`src/rtl/sqrt_floating_point.sv`:
```
// rtl/sqrt_floating_point.sv - multi-cycle sqrt / inverse sqrt on 8-bit-in, 12-bit-out fractions
// Restoring sqrt (2 root bits per cycle, 24-bit root) then optional restoring division 1/s.
module sqrt_floating_point (
  input  logic        clk,
  input  logic        rst,
  input  logic        doSqrt_i,
  input  logic        doInvSqrt_i,
  input  logic        s_i,
  input  logic [7:0]  f_i,
  input  logic [7:0]  e_i,
  input  logic        nlz_i,
  input  logic        isZ_i,
  input  logic        isInf_i,
  input  logic        isSNAN_i,
  input  logic        isQNAN_i,
  output logic        valid_o,
  output logic        s_o,
  output logic [11:0] f_o,
  output logic [7:0]  e_o,
  output logic        isOverflow_o,
  output logic        isUnderflow_o,
  output logic        isToRound_o
);

  typedef enum logic [2:0] {IDLE, PREP, SQRT, INV, DONE} state_t;

  state_t      state_q, state_d;
  logic        inv_q, inv_d, sgn_q, sgn_d;
  logic        nan_q, nan_d, zero_q, zero_d, inf_q, inf_d;
  logic [7:0]  frac_q, frac_d, exp_q, exp_d;
  logic [47:0] rad_q, rad_d;
  logic [24:0] rem_q, rem_d;
  logic [23:0] root_q, root_d;
  logic [23:0] drem_q, drem_d;
  logic [12:0] quo_q, quo_d;
  logic [3:0]  cnt_q, cnt_d;

  logic        valid_q, valid_d, s_q, s_d, ovf_q, ovf_d, unf_q, unf_d, rnd_q, rnd_d;
  logic [11:0] fo_q, fo_d;
  logic [7:0]  eo_q, eo_d;

  logic        unused_nlz;
  assign unused_nlz = nlz_i;

  // One restoring sqrt step: bring down a radicand bit pair, try (root<<2)|1.
  function automatic logic [48:0] sqrt_step(input logic [24:0] rem, input logic [23:0] root,
                                            input logic [1:0] pair);
    if ({rem, pair} >= {1'b0, root, 2'b01})
      return {25'({rem, pair} - {1'b0, root, 2'b01}), root[22:0], 1'b1};
    else
      return {rem[22:0], pair, root[22:0], 1'b0};
  endfunction

  function automatic logic [24:0] div_step(input logic [23:0] drem, input logic [23:0] root);
    if ({drem, 1'b0} >= {1'b0, root})
      return {24'({drem, 1'b0} - {1'b0, root}), 1'b1};
    else
      return {drem[22:0], 1'b0, 1'b0};
  endfunction

  logic [48:0] sq1, sq2;
  logic [24:0] dv;
  assign sq1 = sqrt_step(rem_q, root_q, rad_q[47:46]);
  assign sq2 = sqrt_step(sq1[48:24], sq1[23:0], rad_q[45:44]);
  assign dv  = div_step(drem_q, root_q);

  // root = floor(sqrt(m/128) * 2^23); quotient = floor(2^35 / root) = floor(2^12 / s).
  logic [11:0] mag_f;
  logic        norm_shift, inexact;
  logic [7:0]  e_half, e_base;
  logic [9:0]  e_full;
  logic        res_ovf, res_unf;

  assign e_half = {exp_q[7], exp_q[7:1]};
  assign e_base = inv_q ? 8'd0 - e_half : e_half;

  always_comb begin
    if (!inv_q) begin
      norm_shift = ~root_q[23];
      mag_f      = root_q[23] ? root_q[23:12] : root_q[22:11];
      inexact    = (root_q[23] ? |root_q[11:0] : |root_q[10:0]) | (|rem_q);
    end else begin
      norm_shift = ~quo_q[12];
      mag_f      = quo_q[12] ? quo_q[12:1] : quo_q[11:0];
      inexact    = (quo_q[12] & quo_q[0]) | (|drem_q) | (|rem_q);
    end
  end

  assign e_full  = {{2{e_base[7]}}, e_base} - {9'd0, norm_shift};
  assign res_ovf = ~e_full[9] & (e_full[8] | e_full[7]);
  assign res_unf = e_full[9] & ~(e_full[8] & e_full[7]);

  always_comb begin
    state_d = state_q;
    inv_d   = inv_q;
    sgn_d   = sgn_q;
    nan_d   = nan_q;
    zero_d  = zero_q;
    inf_d   = inf_q;
    frac_d  = frac_q;
    exp_d   = exp_q;
    rad_d   = rad_q;
    rem_d   = rem_q;
    root_d  = root_q;
    drem_d  = drem_q;
    quo_d   = quo_q;
    cnt_d   = cnt_q;
    valid_d = 1'b0;
    s_d     = s_q;
    fo_d    = fo_q;
    eo_d    = eo_q;
    ovf_d   = ovf_q;
    unf_d   = unf_q;
    rnd_d   = rnd_q;
    unique case (state_q)
      IDLE: begin
        if (doSqrt_i | doInvSqrt_i) begin
          inv_d   = ~doSqrt_i;
          sgn_d   = s_i;
          frac_d  = f_i;
          exp_d   = e_i;
          nan_d   = isSNAN_i | isQNAN_i;
          zero_d  = isZ_i;
          inf_d   = isInf_i;
          state_d = PREP;
        end
      end
      PREP: begin
        exp_d   = exp_q - {7'd0, exp_q[0]};
        rad_d   = exp_q[0] ? {frac_q, 1'b0, 39'd0} : {1'b0, frac_q, 39'd0};
        rem_d   = '0;
        root_d  = '0;
        cnt_d   = '0;
        state_d = SQRT;
      end
      SQRT: begin
        rem_d  = sq2[48:24];
        root_d = sq2[23:0];
        rad_d  = {rad_q[43:0], 4'd0};
        cnt_d  = cnt_q + 4'd1;
        if (cnt_q == 4'd11) begin
          drem_d  = 24'h200000;
          quo_d   = '0;
          cnt_d   = '0;
          state_d = inv_q ? INV : DONE;
        end
      end
      INV: begin
        drem_d = dv[24:1];
        quo_d  = {quo_q[11:0], dv[0]};
        cnt_d  = cnt_q + 4'd1;
        if (cnt_q == 4'd13) state_d = DONE;
      end
      DONE: begin
        valid_d = 1'b1;
        s_d     = sgn_q;
        ovf_d   = 1'b0;
        unf_d   = 1'b0;
        rnd_d   = 1'b0;
        if (nan_q) begin
          fo_d = 12'hC00;
          eo_d = 8'h7F;
        end else if (zero_q) begin
          fo_d = 12'h000;
          eo_d = inv_q ? 8'h7F : 8'h80;
        end else if (inf_q) begin
          fo_d = 12'h000;
          eo_d = inv_q ? 8'h80 : 8'h7F;
        end else if (res_ovf) begin
          fo_d  = 12'hFFF;
          eo_d  = 8'h7F;
          ovf_d = 1'b1;
        end else if (res_unf) begin
          fo_d  = 12'h000;
          eo_d  = 8'h80;
          unf_d = 1'b1;
        end else begin
          fo_d  = mag_f;
          eo_d  = e_full[7:0];
          rnd_d = inexact;
        end
        state_d = IDLE;
      end
      default: state_d = IDLE;
    endcase
  end

  always_ff @(posedge clk) begin
    if (rst) begin
      state_q <= IDLE;
      inv_q   <= 1'b0;
      sgn_q   <= 1'b0;
      nan_q   <= 1'b0;
      zero_q  <= 1'b0;
      inf_q   <= 1'b0;
      frac_q  <= '0;
      exp_q   <= '0;
      rad_q   <= '0;
      rem_q   <= '0;
      root_q  <= '0;
      drem_q  <= '0;
      quo_q   <= '0;
      cnt_q   <= '0;
      valid_q <= 1'b0;
      s_q     <= 1'b0;
      fo_q    <= '0;
      eo_q    <= '0;
      ovf_q   <= 1'b0;
      unf_q   <= 1'b0;
      rnd_q   <= 1'b0;
    end else begin
      state_q <= state_d;
      inv_q   <= inv_d;
      sgn_q   <= sgn_d;
      nan_q   <= nan_d;
      zero_q  <= zero_d;
      inf_q   <= inf_d;
      frac_q  <= frac_d;
      exp_q   <= exp_d;
      rad_q   <= rad_d;
      rem_q   <= rem_d;
      root_q  <= root_d;
      drem_q  <= drem_d;
      quo_q   <= quo_d;
      cnt_q   <= cnt_d;
      valid_q <= valid_d;
      s_q     <= s_d;
      fo_q    <= fo_d;
      eo_q    <= eo_d;
      ovf_q   <= ovf_d;
      unf_q   <= unf_d;
      rnd_q   <= rnd_d;
    end
  end

  assign valid_o       = valid_q;
  assign s_o           = s_q;
  assign f_o           = fo_q;
  assign e_o           = eo_q;
  assign isOverflow_o  = ovf_q;
  assign isUnderflow_o = unf_q;
  assign isToRound_o   = rnd_q;

endmodule

```
`config.mk`:
```
export PLATFORM = ihp-sg13g2
export DESIGN_NAME = sqrt_floating_point
export DESIGN_NICKNAME = d
export VERILOG_FILES = /design/src/rtl/sqrt_floating_point.sv
export SDC_FILE = /design/constraint.sdc
export NUM_CORES = 1
export LEC_CHECK = 0
export BUFFER_PORTS_ARGS = -buffer_cell sg13g2_buf_1
export CORE_MARGIN = 20
export CORE_UTILIZATION = 40
export DETAILED_ROUTE_END_ITERATION = 10
export GPL_ROUTABILITY_DRIVEN = 0
export PLACE_DENSITY = 0.59
export SKIP_LAST_GASP = 1
export SYNTH_ARGS = -nofsm -noshare
export SYNTH_HDL_FRONTEND = slang
export SYNTH_SLANG_ARGS = --single-unit
```
`constraint.sdc`:
```
create_clock -name clk -period 3.1 [get_ports clk]
set_input_delay 0.155 -clock clk [delete_from_list [all_inputs] [get_ports clk]]
set_output_delay 0.155 -clock clk [all_outputs]
set_load 0.01 [all_outputs]
```
==> results.sh <==
export IMPL_status="finished with violations"
export IMPL_violations="fanout limit, setup timing"
export IMPL_finalMaxSlewViolations=0
export IMPL_initial_core_util_pct=40.9
export IMPL_grt_start_max_net_pins=17
export IMPL_yosys_warnings=1
export IMPL_critical_path_endpoint_type="register"
export IMPL_dieWidth_microns=275
export IMPL_rrSetupSlack_ns=-0.26
export IMPL_fin_crit_ns=3.36
export IMPL_most_common_layout_cells="buf_1 (410), nand2_1 (184), nor2_1 (176)"
export IMPL_synth_top_area_share_pct=32.3
export IMPL_num_io_pins=51
export IMPL_ff_latch_area_sq_um=7170
export IMPL_hp_start="doInvSqrt_i"
export IMPL_path_clk_slew_ns=0.03
export IMPL_synthFlopType="dfrbpq_1"
export IMPL_crit_type="register to register"
export IMPL_synth_seq_area_share_pct=32.3
export IMPL_required_ns=3.36
export IMPL_row_count=61
export IMPL_grtUsageTotal_pct=8.87
export IMPL_drv_cap=0
export IMPL_drv_fanout=1
export IMPL_fmax_ghz=0.298
export IMPL_antennaDiodeCount=0
export IMPL_r2r_cells=25
export IMPL_ys_types=42
export IMPL_drc=0
export IMPL_wire_per_inst_microns=24.0
export IMPL_num_vias=12882
export IMPL_placed_cell_area_sq_um=24400
export IMPL_dp_hpwl_mm=40.2
export IMPL_io_buffers=47
export IMPL_tap_cells=0
export IMPL_crit_path_start_kind="register"
export IMPL_finClkSkew_ns=0.00672
export IMPL_design_area_sq_um=27200
export IMPL_finalSetupViolCount=26
export IMPL_synth_area_sq_um=22100
export IMPL_synthTopCellsByArea="dfrbpq_1 (32%), xnor2_1 (7.7%), o21ai_1 (6.5%)"
export IMPL_avgSynthCellArea_sq_um=13.1
export IMPL_dp_slack_ns=-0.135
export IMPL_layout_commonest_cell="buf_1"
export IMPL_antenna_found_initial=0
export IMPL_cts_made_buffers=49
export IMPL_grt_pass1_vias=12514
export IMPL_worst_slack_ns=-0.258
export IMPL_drive_gt1_share_pct=8.04
export IMPL_cts_tree="built"
export IMPL_fillers=3267
export IMPL_cts_root_buf="buf_8"
export IMPL_crit_fanout=7
export IMPL_maxSlewHeadroom_pct=70.3
export IMPL_die_area_sq_um=75800
export IMPL_ctsHtreeMaxLevel=5
export IMPL_r2r_start="root_q[15]"
export IMPL_grt_overflow=0
export IMPL_grt_pass1_wl_mm=81.1
export IMPL_clockBufferDepth=3
export IMPL_drt_iter0_markers=820
export IMPL_rsz0062_at_grt="true"
export IMPL_syn2layout_area_growth_pct=22.8
export IMPL_reg2reg_to="rem_q[3]"
export IMPL_clk_latency_ns=0.37
export IMPL_hold_path_class="input pin to register"
export IMPL_yosysTopAreaCell="dfrbpq_1"
export IMPL_drt_pass1_iterations=7
export IMPL_coreArea_sq_um=54100
export IMPL_viasPerCell=5.92
export IMPL_worstMarginPinSlew_ns=0.745
export IMPL_multi_input_area_sq_um=12900
export IMPL_wl_mm=52.3
export IMPL_hold_viol_final=0
export IMPL_numClockSinks=146
export IMPL_ant_nets=0
export IMPL_netlist_instances=1689
export IMPL_fp_dieH_microns=275
export IMPL_num_nets_final=2191
export IMPL_crit_path_end="rem_q[3]"
export IMPL_startpoint="root_q[15]"
export IMPL_critPathArrivalTime_ns=3.61
export IMPL_period_share_pct=108
export IMPL_ys_ff_latch=146
[sequential cells by signal (all words and copies together), names as in the netlist, 3 cells and up]
signal and flops:
cnt_q 4, drem_q 24, e_o 8, f_o 12, exp_q 8, root_q 24, rad_q 9, state_q 3
frac_q 8, rem_q 25, quo_q 13
[logic make-up (layout without fill, tap and decap cells)]
kind of cell,Yosys count,after routing,share of synthesized area (%)
AO/OA/AOI/OAI,412,412,19.0
other,2,148,0.0656
AND/OR/NAND/NOR,689,689,26.8
buffers and inverters,271,613,10.2
multiplexers,35,35,2.88
flip-flops,146,146,32.3
XOR/XNOR,134,134,8.79
[area by class of cell]
class | count | share of cell area [%]
clock buffers | 49 | 5.53
clock inverters | 14 | 0.280
inverters | 59 | 1.21
multi-input cells | 1270 | 47.3
flip-flops and latches | 146 | 26.4
tie cells | 148 | 3.95
repair buffers | 491 | 15.4
[Yosys cell counts, drive strengths merged, types with 4 or more instances]
library cell	count
or2	15
nand3b	18
a22oi	66
buf	212
o21ai	158
nand2b	54
a21oi	120
a221oi	46
dfrbpq	146
nor4	26
nor2b	34
and2	16
and4	7
nor2	202
or3	8
nand4	20
and3	4
xor2	17
nor3	51
nand3	43
inv	59
nand2	185
or4	6
a21o	22
mux2	35
xnor2	117
[repair_timing]
item / CTS / global route
endpoints found under the hold margin: 21 / 0
pin swaps: 50 / 65
gates resized for setup: 29 / 45
hold buffers: 23 / 0
setup buffers: 47 / 29
setup endpoints to repair: 26 / 51
[metrics by stage]
stage	setup TNS [ns]	utilization [%]	hold WS, ns	instances
after global routing	-11.07	50.2	0.192	2177
after global placement	-0.998	45.0	0.282	2021
after floorplan	0	-	0.241	1835
after detailed placement	-2.56	45.0	0.295	2021
after CTS	-0.786	49.5	0.140	2153
final	-4.88	50.2	0.178	2177
[worst min-delay path by stage]
stage,end,cells past startpoint,slack (ns)
after detailed placement,s_o,2,0.29
final,state_q[1],5,0.18
after floorplan,inv_q,1,0.24
after CTS,state_q[1],5,0.14
after global placement,rad_q[43],2,0.28
after global routing,root_q[10],3,0.19
[metal layers]
layer   global-route usage [%]  routed length, microns
Metal3                    14.4                   23100
Metal2                    21.7                   26500
Metal4                   0.186                    2730
Metal5                       0                      36
[worst max-delay path, cell delays in order (launching register included)]
cell and delay [ns]:
dfrbpq_1 0.23, nand2b_1 0.10, nand4_1 0.16, or2_1 0.16
buf_1 0.09, inv_1 0.04, a221oi_1 0.09, buf_4 0.13
buf_2 0.09, buf_8 0.08, a221oi_1 0.20, xnor2_1 0.14
buf_2 0.12, xnor2_1 0.12, or4_1 0.14, and4_1 0.19
a21oi_2 0.11, nor3_2 0.14, o21ai_1 0.10, nand3_1 0.07
a22oi_1 0.09, nor2_2 0.14, buf_1 0.11, mux2_2 0.19
and4_1 0.09, or3_1 0.13
Power is left out: the tool's default activity adds up to more than one toggle a clock period on the data nets, which glitch-free logic cannot reach.
